<file path="config.mk">
export PLATFORM = ihp-sg13g2
export DESIGN_NAME = fetch_stage
export DESIGN_NICKNAME = d
export VERILOG_FILES = /design/src/rtl/fetch_stage.sv
export SDC_FILE = /design/constraint.sdc
export NUM_CORES = 1
export LEC_CHECK = 0
export BUFFER_PORTS_ARGS = -buffer_cell sg13g2_buf_2
export CAP_MARGIN = 20
export CELL_PAD_IN_SITES_DETAIL_PLACEMENT = 1
export CELL_PAD_IN_SITES_GLOBAL_PLACEMENT = 1
export CORE_ASPECT_RATIO = 2
export CORE_MARGIN = 22
export CORE_UTILIZATION = 58
export CTS_BUF_LIST = sg13g2_buf_8
export CTS_CLUSTER_DIAMETER = 60
export DETAILED_ROUTE_END_ITERATION = 12
export GPL_TIMING_DRIVEN = 0
export PLACE_DENSITY_LB_ADDON = 0.1
export SYNTH_ARGS = -nofsm -noshare
export SYNTH_HDL_FRONTEND = slang
export SYNTH_SLANG_ARGS = --single-unit
</file>
<file path="constraint.sdc">
create_clock -name clk -period 2.2 [get_ports clk]
set_input_delay 0.66 -clock clk [delete_from_list [all_inputs] [get_ports clk]]
set_output_delay 0.66 -clock clk [all_outputs]
set_load 0.01 [all_outputs]
</file>
<file path="src/rtl/fetch_stage.sv">
// rtl/fetch_stage.sv - instruction fetch stage with program-loadable imem and IF/ID register
//
// Purpose: holds the fetch PC, reads a word-addressed instruction memory
// combinationally at the PC and registers the result into the IF/ID stage.
// The PC can be held (stall_i) or redirected (redirect_i); any redirect,
// misaligned target or out-of-range fetch produces a bubble (NOP_WORD,
// valid_o=0). Misaligned targets and out-of-range fetches also latch
// fault_o until reset.
//
// Ports:
//   clk            single clock, rising edge
//   rst            synchronous active-low reset
//   stall_i        hold PC and IF/ID register
//   redirect_i     load redirect_pc_i into PC and flush IF/ID (beats stall_i)
//   redirect_pc_i  redirect byte address (low two bits truncated)
//   prog_we_i      instruction memory write enable
//   prog_addr_i    word index for program load
//   prog_data_i    word to write
//   pc_o           current fetch PC
//   inst_o         registered instruction (IF/ID)
//   pc_p4_o        registered PC+4 of inst_o
//   valid_o        inst_o is a real fetched instruction
//   fault_o        sticky fetch fault

module fetch_stage #(
  parameter int unsigned IMEM_DEPTH = 32,
  parameter logic [31:0] RESET_PC   = 32'h0000_0000,
  parameter logic [31:0] NOP_WORD   = 32'h0000_0000
) (
  input  logic                          clk,
  input  logic                          rst,
  input  logic                          stall_i,
  input  logic                          redirect_i,
  input  logic [31:0]                   redirect_pc_i,
  input  logic                          prog_we_i,
  input  logic [$clog2(IMEM_DEPTH)-1:0] prog_addr_i,
  input  logic [31:0]                   prog_data_i,
  output logic [31:0]                   pc_o,
  output logic [31:0]                   inst_o,
  output logic [31:0]                   pc_p4_o,
  output logic                          valid_o,
  output logic                          fault_o
);

  localparam int unsigned AW = $clog2(IMEM_DEPTH);

  // Contents start as NOP_WORD at power-up; reset deliberately leaves them alone
  // so a program loaded while rst is low survives the reset release.
  logic [31:0] imem_q [IMEM_DEPTH] = '{default: NOP_WORD};

  logic [31:0]   pc_q, pc_d;
  logic [31:0]   inst_q, inst_d;
  logic [31:0]   pc_p4_q, pc_p4_d;
  logic          valid_q, valid_d;
  logic          fault_q, fault_d;

  logic [AW-1:0] fetch_idx;
  logic          fetch_in_range;
  logic [31:0]   fetch_word;
  logic [31:0]   pc_plus4;

  // Word index is pc[31:2]; anything above the low AW index bits set means
  // the index is >= IMEM_DEPTH.
  assign fetch_idx      = pc_q[AW+1:2];
  assign fetch_in_range = (pc_q[31:AW+2] == '0);
  // Asynchronous read: a write to the same index this cycle is not yet visible,
  // so the fetch sees the old word.
  assign fetch_word     = imem_q[fetch_idx];
  assign pc_plus4       = pc_q + 32'd4;

  always_comb begin
    pc_d    = pc_q;
    inst_d  = inst_q;
    pc_p4_d = pc_p4_q;
    valid_d = valid_q;
    fault_d = fault_q;
    if (redirect_i) begin
      pc_d    = {redirect_pc_i[31:2], 2'b00};
      inst_d  = NOP_WORD;
      pc_p4_d = 32'd0;
      valid_d = 1'b0;
      if (redirect_pc_i[1:0] != 2'b00) begin
        fault_d = 1'b1;
      end
    end else if (!stall_i) begin
      pc_d    = pc_plus4;
      pc_p4_d = pc_plus4;
      if (fetch_in_range) begin
        inst_d  = fetch_word;
        valid_d = 1'b1;
      end else begin
        // The PC keeps advancing past the end of memory; each such fetch is a bubble.
        inst_d  = NOP_WORD;
        valid_d = 1'b0;
        fault_d = 1'b1;
      end
    end
  end

  always_ff @(posedge clk) begin
    if (!rst) begin
      pc_q    <= RESET_PC;
      inst_q  <= NOP_WORD;
      pc_p4_q <= 32'd0;
      valid_q <= 1'b0;
      fault_q <= 1'b0;
    end else begin
      pc_q    <= pc_d;
      inst_q  <= inst_d;
      pc_p4_q <= pc_p4_d;
      valid_q <= valid_d;
      fault_q <= fault_d;
    end
  end

  // Program writes are accepted regardless of reset, stall or redirect.
  always_ff @(posedge clk) begin
    if (prog_we_i) begin
      imem_q[prog_addr_i] <= prog_data_i;
    end
  end

  assign pc_o    = pc_q;
  assign inst_o  = inst_q;
  assign pc_p4_o = pc_p4_q;
  assign valid_o = valid_q;
  assign fault_o = fault_q;

endmodule

</file>
==> After elaboration in Yosys (flattened, before gate mapping) <==
Memory sizes are Yosys's and may differ from the RTL's. A register that Yosys moved wholly into a read port is not among the register bits.
Index checks and enable logic that the tools add are counted.
W data, S select, Z words.
{ "word_totals": {"inputBits": 74, "reg_bits": 98, "memories": 1, "elab_cells": 28, "ram_bits": 1024, "output_inout_bits": 98} }
{ "mem_list": {"columns": ["memory", "words", "word_bits", "read_ports", "rd_clocked_by_memory_dff", "write_ports", "line_no", "text"], "rows": [
  ["imem_q", 32, 32, 1, 1, 1, "49", "logic [31:0] imem_q [IMEM_DEPTH] = '{default: NOP_WORD};"]
]} }
{ "classes": {"n_bitwise": 1, "mux": 12, "n_eq_ne": 3, "addsub": 1, "n_reduce_logical": 4} }
{ "op_table": {"columns": ["operator", "n"], "rows": [
  ["$mux W32", 3],
  ["$add A32 B3 Y32 const B", 1],
  ["$logic_not A25 Y1", 1],
  ["$mux W5", 2],
  ["$mux W1", 7],
  ["$ne A2 B1 Y1 const B", 2],
  ["$reduce_and A3 Y1", 1],
  ["$ne A2 B2 Y1 const B", 1],
  ["$reduce_bool A2 Y1", 1],
  ["$reduce_or A2 Y1", 1],
  ["$not A1 Y1", 1]
]} }

==> Depth between registers and ports, before layout <==
Gate-level depths: netlist of the first run.
{ "logic_depth": {"word_depth": 5, "mapped_depth": 10, "ltp_nobuf": 5} }

==> Least setup slack after synthesis of the first run <==
No wires, ideal clock.
{ "synth_timing": {"path_type": "in2reg", "start": "input redirect_i", "end": "register inst_q[14], in the netlist inst_o[14]", "t_required_ps": 2083, "path_buffers": 5, "cell_stages": 10, "arrival_ps": 1570, "path_slack_ps": 513, "setup_ps": 117, "path_cell_list": "buf_4 -> nand2b_1 -> buf_1 -> nor2_1 -> nand3_1 -> buf_4 -> buf_8 -> buf_16 -> nor4_2 -> a21o_1"} }
{ "synth_via": {"elab_chain_len": 1} }
{ "synth_lines": {"columns": ["element", "line_no", "text"], "rows": [
  ["from (decl)", "33", "input logic redirect_i,"],
  ["$reduce_or A2 Y1 (no source line)", null, null],
  ["to (signal assigned)", "109", "inst_q <= inst_d;"],
  ["to (decl)", "52", "logic [31:0] inst_q, inst_d;"]
]} }
Every way passes these cells.
A chain may end at the register's enable or synchronous reset.

==> impl_metrics.json, run 1 <==
{
  "grt_overflow": 0,
  "violations": "max-fanout violations",
  "arrival_ns": 2.54,
  "critPathMaxStageDelay_ns": 0.33,
  "max_freq_ghz": 0.4570,
  "slew_viol_final": 0,
  "syn_inst": 3664,
  "critPathSlowestCell": "mux4_1",
  "drive_above_1_share_pct": 12.72,
  "die_w_um": 331.1,
  "critPathLaunchType": "register",
  "area_growth_pct": 18.07,
  "rsz0062_at_grt": "yes",
  "drc": 0,
  "grt_usage_pct": 19.14,
  "critical_path_class": "reg -> reg",
  "routed_via_density": 7.054,
  "end_kind": "register",
  "ys_warn_count": 1,
  "dr.pass1.iters": 5,
  "drv_fanout": 1,
  "initial_core_util_pct": 58.37,
  "ant_nets": 0,
  "diodes": 0,
  "ys_seq_elements": 1123,
  "vdd_ir_drop_max_mv": 15.47,
  "initialDrtViolationCount": 3952,
  "cts_sinks": 1123,
  "syn_avg_cell_area_um2": 26.10,
  "dieArea_um2": 204700,
  "cts_tree": "done",
  "port_buffers": 129,
  "die-height_um": 618.2,
  "worstPathRequired_ns": 2.55,
  "powerDensity_nw_per_um2": 461.9,
  "antenna_found_initial": 11,
  "pin_count": 172,
  "h-tree-depth": 5,
  "cts_hold_repair.buffers": 0,
  "cts-root-buf": "buf_8",
  "postRouteWirelength_um": 304300,
  "mostFrequentLayoutCells": "dfrbpq_1, tiehi, mux2_1",
  "wl_per_cell_um": 55.86,
  "power_leakage_nw": 3422,
  "worstHoldStart": "inst_o[30]$_SDFFE_PP0N_",
  "worstMarginPinSlew_ns": 0.7143,
  "grt_pass1_wl_um": 399600,
  "timing.setup.tns_ns": 0,
  "hold_class": "reg -> reg",
  "drv_cap": 0,
  "synth.distinct_cells": 34,
  "fin_crit_ns": 2.188,
  "ys_seq_area_share_pct": 57.53,
  "rows": 151,
  "synth_flop_cell": "dfrbpq_1",
  "cp_max_fo": 8,
  "finalHoldViolations": 0,
  "fin_skew_ns": 0.02777,
  "core_area_um2": 163800,
  "clkLatencyLatePin_ns": 0.49,
  "post-route-period-util_pct": 99.46,
  "syn_area_um2": 95630,
  "grt_max_degree": 17,
  "maxSlewHeadroom_pct": 71.51,
  "clkTransAtPathRegs_ns": 0.03,
  "final_nets": 5505,
  "first_global_vias": 37350,
  "crit_chain": "buf_4 > buf_2 > buf_4 > buf_2 > mux4_1 > a22oi_1 > nand3_1 > nand3_1 > nand2_1",
  "dpl.hpwl_um": 242400,
  "gp_congestion": 0.5139,
  "num_vias": 38430,
  "finalSetupViolCount": 0,
  "final_area_um2": 112900,
  "post_dp_cell_area_um2": 107300,
  "nWellTaps": 0,
  "cts.path.max_buffers": 4,
  "numCtsBuffers": 191,
  "status": "finished with violations"
}
## routing by layer
| metal | track usage [%] | wire length, µm |
|---|---|---|
| Metal5 | 0 | 59 |
| Metal4 | 7.821 | 44810 |
| Metal3 | 24.05 | 108100 |
| Metal2 | 47.77 | 151300 |
## timing repair
action                                  CTS  global route
pin swaps                                 3             4
setup buffers                             1             0
gates resized for setup                 144            29
cloned                                    0             0
endpoints found under the setup margin   43            29
## sequential cells by signal, indices dropped and copies added (netlist names), named ones only
name / cells
imem_q: 1024
valid_o: 1
fault_o: 1
inst_o: 32
pc_o: 30
pc_p4_o: 30
## report_power, final
part	internal (mW)	switching, mW	total (mW)
combinational	3.27	2.63	5.90
sequential	32.4	1.36	33.7
clock	6.95	5.58	12.5
## synthesized netlist by cell type, types with 29 or more instances
library cell  count  area [µm²]
dfrbpq_1       1123       55010
mux2_1         1041       18890
mux4_1          260        9907
buf_1           214        1553
buf_2           181        1642
o21ai_1         113        1025
nor2_1          110       798.3
nand2b_1         75       680.4
nand2_1          63       457.2
a21oi_1          58       526.2
nor3_1           49       444.5
and2_1           40       362.9
buf_4            40       580.6
a22oi_1          33       358.0
nor4_1           31       337.5
a21o_1           29       368.3
## cell families after synthesis
family | synth area share [%]
flops | 57.53
xor+xnor | 0.5161
compound gates | 2.458
other cells | 0.01518
mux | 30.11
buf+inv | 4.580
simple gates | 4.791
## stage by stage
step           utilization, %  hold slack [ns]  instances  power (mW)  setup slack, ns
6_report                68.92           0.2850       5448       52.15          0.01183
5_1_grt                 68.92           0.2769       5448       53.22         -0.03410
4_1_cts                 68.82           0.2850       5448       51.76        0.0009812
3_5_place_dp            65.48           0.2831       5237       39.61           -1.605
3_3_place_gp            64.07           0.2722       4918       39.01          -0.1401
2_1_floorplan               -           0.2853       4789       37.46           0.5134
## worst paths after layout
check	cells past startpoint	to	slack, ns
max	9	inst_o[28]$_SDFFE_PP0N_	0.01
min	2	inst_o[30]$_SDFFE_PP0N_	0.28
max reg2reg	9	inst_o[28]$_SDFFE_PP0N_	0.01
min reg2reg	2	inst_o[30]$_SDFFE_PP0N_	0.28
## layout make-up
class / count / area [µm²]
Inverter: 16 / 87.09
Multi-Input combinational cell: 2067 / 36290
Fill cell: 8895 / 50920
Clock inverter: 3 / 21.77
Tie cell: 1127 / 8179
Buffer: 456 / 4411
Timing Repair Buffer: 449 / 4028
Clock buffer: 207 / 4883
Sequential cell: 1123 / 55010
## worst max-delay path: cells and delay by family, from the launching register on
kind	cells	cell delay, ns
AO/OA/AOI/OAI	1	0.11
buffers and inverters	4	0.88
flip-flops	1	0.18
multiplexers	1	0.33
AND/OR/NAND/NOR	3	0.53
No activity file was read; power rests on OpenSTA's default activity.
==> run 2: changes to the inputs <==
--- a/config.mk
+++ b/config.mk
@@ -17,6 +17,7 @@
 export DETAILED_ROUTE_END_ITERATION = 12
 export GPL_TIMING_DRIVEN = 0
 export PLACE_DENSITY_LB_ADDON = 0.1
+export REMOVE_ABC_BUFFERS = 1
 export SYNTH_ARGS = -nofsm -noshare
 export SYNTH_HDL_FRONTEND = slang
 export SYNTH_SLANG_ARGS = --single-unit
==> impl_metrics.json, run 2 (synthesis gave the netlist of run 1 again) <==
{
  "grt_usage_pct": 14.96,
  "stdcell_count": 5239,
  "status": "finished with violations",
  "mostFrequentLayoutCells": "tiehi, dfrbpq_1, mux2_1",
  "postRouteWirelength_um": 238200,
  "area_growth_pct": 15.21,
  "regMostFlops": "imem_q",
  "dp_cells": 5027,
  "wl_metal2_um": 125200,
  "cts.path.max_buffers": 4,
  "cp_max_fo": 8,
  "fin_skew_ns": 0.02241,
  "grt_pass1_wl_um": 330700,
  "worstPathRequired_ns": 2.55,
  "cts_tree": "done",
  "arrival_ns": 2.56,
  "first_global_vias": 35780,
  "num_vias": 34490,
  "powerDensity_nw_per_um2": 464.4,
  "cts-root-buf": "buf_8",
  "post-route-period-util_pct": 100.6,
  "vdd_ir_drop_max_mv": 9.409,
  "wl_per_cell_um": 45.46,
  "drv_fanout": 1,
  "drive_above_1_share_pct": 10.36,
  "fin_crit_ns": 2.213,
  "worstSetupStartpoint": "prog_we_i",
  "finalHoldViolations": 0,
  "slew_viol_final": 0,
  "gp_congestion": 0.4710,
  "cts_sinks": 1123,
  "max_freq_ghz": 0.4520,
  "drv_cap": 0,
  "violations": "max-fanout violations, negative setup slack",
  "hold_class": "reg -> reg",
  "finalSetupViolCount": 13,
  "rows": 151,
  "dp_slack_ns": -1.564,
  "fin_ws_ns": -0.01256,
  "rsz0062_at_grt": "no",
  "critPathLaunchType": "primary input",
  "routed_via_density": 6.582,
  "r2r-end": "inst_o[3]$_SDFFE_PP0N_",
  "utilization_pct": 67.25,
  "crit_end": "imem_q[2][12]$_DFFE_PP_",
  "nWellTaps": 0,
  "antenna_found_initial": 5,
  "power_leakage_nw": 3585,
  "die_w_um": 331.1,
  "grt_max_degree": 17,
  "final_nets": 5300,
  "grt_overflow": 0,
  "clkLatencyLatePin_ns": 0.48,
  "diodes": 0,
  "worstMarginPinSlew_ns": 0.7852,
  "dieArea_um2": 204700,
  "h-tree-depth": 5,
  "end_kind": "register",
  "dpl.hpwl_um": 176800,
  "initial_core_util_pct": 58.37,
  "wl_metal4_um": 12650,
  "rrSetupSlack_ns": 0.05,
  "critical_path_class": "in -> reg",
  "maxSlewHeadroom_pct": 68.69,
  "clkTransAtPathRegs_ns": 0.03,
  "largest_register_ffs": 1024,
  "reg2reg_depth": 9,
  "drc": 0,
  "routed.top_layer": "Metal5",
  "ant_nets": 0,
  "port_buffers": 167,
  "dr.pass1.iters": 5,
  "timing.setup.tns_ns": -0.09785,
  "die-height_um": 618.2,
  "metal3WireLength_um": 100200,
  "core_area_um2": 163800,
  "pin_count": 172,
  "initialDrtViolationCount": 2436,
  "numCtsBuffers": 190,
  "final_common_cell": "tiehi"
}
-- run 2: metal layers --
metal / global-route usage, % / up-vias
Metal5: 0 / -
Metal2: 37.81 / 16970
Metal1: - / 16470
Metal3: 22.40 / 1038
Metal4: 1.166 / 7
-- run 2: critical path, stage by stage --
cell and delay, ns:
buf_2 0.07, nor2b_1 0.14, nand2_1 0.25, nor2_1 0.13, buf_1 0.39, buf_2 0.39, buf_2 0.31, mux2_1 0.21
-- run 2: power breakdown --
part	switching, mW	internal (mW)
clock network	5.46	6.84
logic	2.02	3.12
registers	1.35	32.4
total	8.83	42.3
-- run 2: how the worst min path moves through the flow --
stage | startpoint | endpoint | slack (ns) | depth (start not counted)
5_1_grt | redirect_pc_i[28] | pc_o[28]$_SDFFE_PN0P_ | 0.29 | 3
4_1_cts | inst_o[28]$_SDFFE_PP0N_ | inst_o[28]$_SDFFE_PP0N_ | 0.30 | 2
3_3_place_gp | inst_o[30]$_SDFFE_PP0N_ | inst_o[30]$_SDFFE_PP0N_ | 0.27 | 2
3_5_place_dp | inst_o[28]$_SDFFE_PP0N_ | inst_o[28]$_SDFFE_PP0N_ | 0.29 | 2
6_report | inst_o[28]$_SDFFE_PP0N_ | inst_o[28]$_SDFFE_PP0N_ | 0.29 | 2
2_1_floorplan | inst_o[28]$_SDFFE_PP0N_ | inst_o[28]$_SDFFE_PP0N_ | 0.29 | 2
-- run 2: repair_timing --
item                       CTS  global route
pin swaps                    3             1
hold endpoints to repair     0             0
resized for setup          117            48
setup buffers                8             2
setup endpoints to repair  360           242
hold buffers                 0             0
-- run 2: layout make-up --
type                       instances  area [µm²]
sequential                      1123       55020
fill                            8792       53660
multi-input combinational       2067       36330
tie                             1127        8179
timing repair buffer             701        5748
clock buffer                     204        4812
inverter                          16       87.09
clock inverter                     1       7.258
-- run 2: through the flow --
| step | area (µm²) | hold WS (ns) | total power [mW] |
|---|---|---|---|
| after CTS | 110000 | 0.2958 | 50.93 |
| after floorplan | 99500 | 0.2853 | 38.41 |
| final | 110200 | 0.2930 | 51.17 |
| after global placement | 101000 | 0.2732 | 40.54 |
| after global routing | 110200 | 0.2865 | 52.37 |
| after detailed placement | 104800 | 0.2858 | 38.93 |
==> run 3: changes to the inputs <==
--- a/config.mk
+++ b/config.mk
@@ -16,6 +16,7 @@
 export CTS_CLUSTER_DIAMETER = 60
 export DETAILED_ROUTE_END_ITERATION = 12
 export GPL_TIMING_DRIVEN = 0
+export MAX_ROUTING_LAYER = Metal4
 export PLACE_DENSITY_LB_ADDON = 0.1
 export REMOVE_ABC_BUFFERS = 1
 export SYNTH_ARGS = -nofsm -noshare
==> impl_metrics.json, run 3 (synthesis gave the netlist of run 1 again) <==
{
  "status": "finished with violations",
  "violations": "max-fanout violations, negative setup slack",
  "cts.path.max_buffers": 4,
  "critical_path_class": "in -> reg",
  "rsz0062_at_grt": "no",
  "nWellTaps": 0,
  "end_kind": "register",
  "vdd_ir_drop_max_mv": 9.498,
  "h-tree-depth": 5,
  "clkLatencyLatePin_ns": 0.48,
  "cts_sinks": 1123,
  "grtUsagemetal4_pct": 1.370,
  "fin_skew_ns": 0.01835,
  "path_delay_family": "buffers and inverters",
  "num_vias": 34400,
  "path_buf_inv": 3,
  "regMostFlops": "imem_q",
  "n_fill_cell": 8786,
  "finalHoldViolations": 0,
  "powerDensity_nw_per_um2": 464.3,
  "final_area_um2": 110200,
  "critPathSlowestCell": "buf_1",
  "initial_core_util_pct": 58.37,
  "maxSlewHeadroom_pct": 70.14,
  "dr.pass1.iters": 5,
  "cp_max_fo": 8,
  "ant_nets": 0,
  "max_freq_ghz": 0.4468,
  "first_global_vias": 36130,
  "drv_fanout": 1,
  "worstPathRequired_ns": 2.55,
  "pin_count": 172,
  "cts_hold_repair.buffers": 0,
  "numCtsBuffers": 190,
  "port_buffers": 167,
  "core_area_um2": 163800,
  "drive_above_1_share_pct": 10.36,
  "largest_register_ffs": 1024,
  "worstMarginPinSlew_ns": 0.7486,
  "crit_chain": "buf_2 > nand3b_1 > nor2_2 > buf_1 > buf_1 > mux2_1",
  "die-height_um": 618.2,
  "routed_via_density": 6.561,
  "use_metal3_pct": 22.42,
  "critPathMaxStageDelay_ns": 0.46,
  "drc": 0,
  "final_common_cell": "tiehi",
  "postRouteWirelength_um": 238000,
  "cp_common_cell": "buf_1",
  "grt_usage_pct": 20.60,
  "mostFrequentLayoutCells": "tiehi, dfrbpq_1, mux2_1",
  "die_w_um": 331.1,
  "wl_per_cell_um": 45.41,
  "initialDrtViolationCount": 2354,
  "final_nets": 5300,
  "drv_cap": 0,
  "cts-root-buf": "buf_8",
  "hold_class": "reg -> reg",
  "post_dp_cell_area_um2": 104800,
  "grt_overflow": 0,
  "dieArea_um2": 204700,
  "rows": 151,
  "cts_tree": "done",
  "post-route-period-util_pct": 101.7,
  "dpl.hpwl_um": 176800,
  "grt.busiest_layer": "Metal2",
  "fin_crit_ns": 2.238,
  "antenna_found_initial": 4,
  "fin_ws_ns": -0.03809,
  "power_leakage_nw": 3585,
  "grt_max_degree": 17,
  "area_growth_pct": 15.23,
  "gp_congestion": 0.5788,
  "utilization_pct": 67.26,
  "use_metal2_pct": 37.58,
  "arrival_ns": 2.59,
  "slew_viol_final": 0,
  "finalSetupViolCount": 23,
  "clkTransAtPathRegs_ns": 0.03,
  "grt_pass1_wl_um": 331600,
  "critPathLaunchType": "primary input",
  "timing.setup.tns_ns": -0.3393
}
-- run 3: changes by cell type in the layout (fill, tap and decap cells not counted) --
cell	delta
antennanp	+3
-- run 3: per-layer routing --
metal | routed length (µm) | vias up
Metal1 | - | 16450
Metal2 | 124900 | 16860
Metal3 | 100400 | 1086
Metal4 | 12710 | 0
Metal5 | 0 | -
-- run 3: worst min-delay path: stages, from the launching register on --
cell and delay [ns]:
dfrbpq_1 0.18, nand2_1 0.04, nand2_1 0.04
-- run 3: per-stage QoR --
step | cells | hold WS (ns) | power, mW | setup slack, ns
after detailed placement | 5027 | 0.2858 | 38.93 | -1.564
final | 5242 | 0.2916 | 51.16 | -0.03809
after global routing | 5239 | 0.2879 | 52.37 | 0.0001239
after CTS | 5237 | 0.2958 | 50.93 | 0.004031
after global placement | 4500 | 0.2732 | 40.54 | -10.19
after floorplan | 4333 | 0.2853 | 38.41 | -6.218
-- run 3: layout make-up --
type	instances	area, µm²	area share, %
Inverter	16	87.09	0.07903
Antenna cell	3	16.33	0.01482
Timing Repair Buffer	701	5748	5.216
Clock buffer	204	4812	4.367
Tie cell	1127	8179	7.423
Clock inverter	1	7.258	0.006586
Sequential cell	1123	55020	49.93
Multi-Input combinational cell	2067	36330	32.97
-- run 3: repair_timing --
item | CTS | global route
pin swaps | 3 | 1
endpoints found under the setup margin | 360 | 240
gates resized for setup | 117 | 48
setup buffers | 8 | 2
gates cloned | 0 | 0
-- run 3: path summary, 6_finish.rpt --
| kind | start | endpoint | slack (ns) | cells past startpoint |
|---|---|---|---|---|
| max | prog_addr_i[1] | imem_q[17][31]$_DFFE_PP_ | -0.04 | 6 |
| min | inst_o[28]$_SDFFE_PP0N_ | inst_o[28]$_SDFFE_PP0N_ | 0.29 | 2 |
| max reg2reg | register | inst_o[3]$_SDFFE_PP0N_ | 0.03 | 9 |
| min reg2reg | inst_o[28]$_SDFFE_PP0N_ | inst_o[28]$_SDFFE_PP0N_ | 0.29 | 2 |
-- run 3: power breakdown --
| part | switching, mW | internal (mW) | total, mW |
|---|---|---|---|
| Sequential | 1.35 | 32.4 | 33.7 |
| Combinational | 2.02 | 3.12 | 5.14 |
| Clock | 5.46 | 6.84 | 12.3 |
| Total | 8.82 | 42.3 | 51.2 |
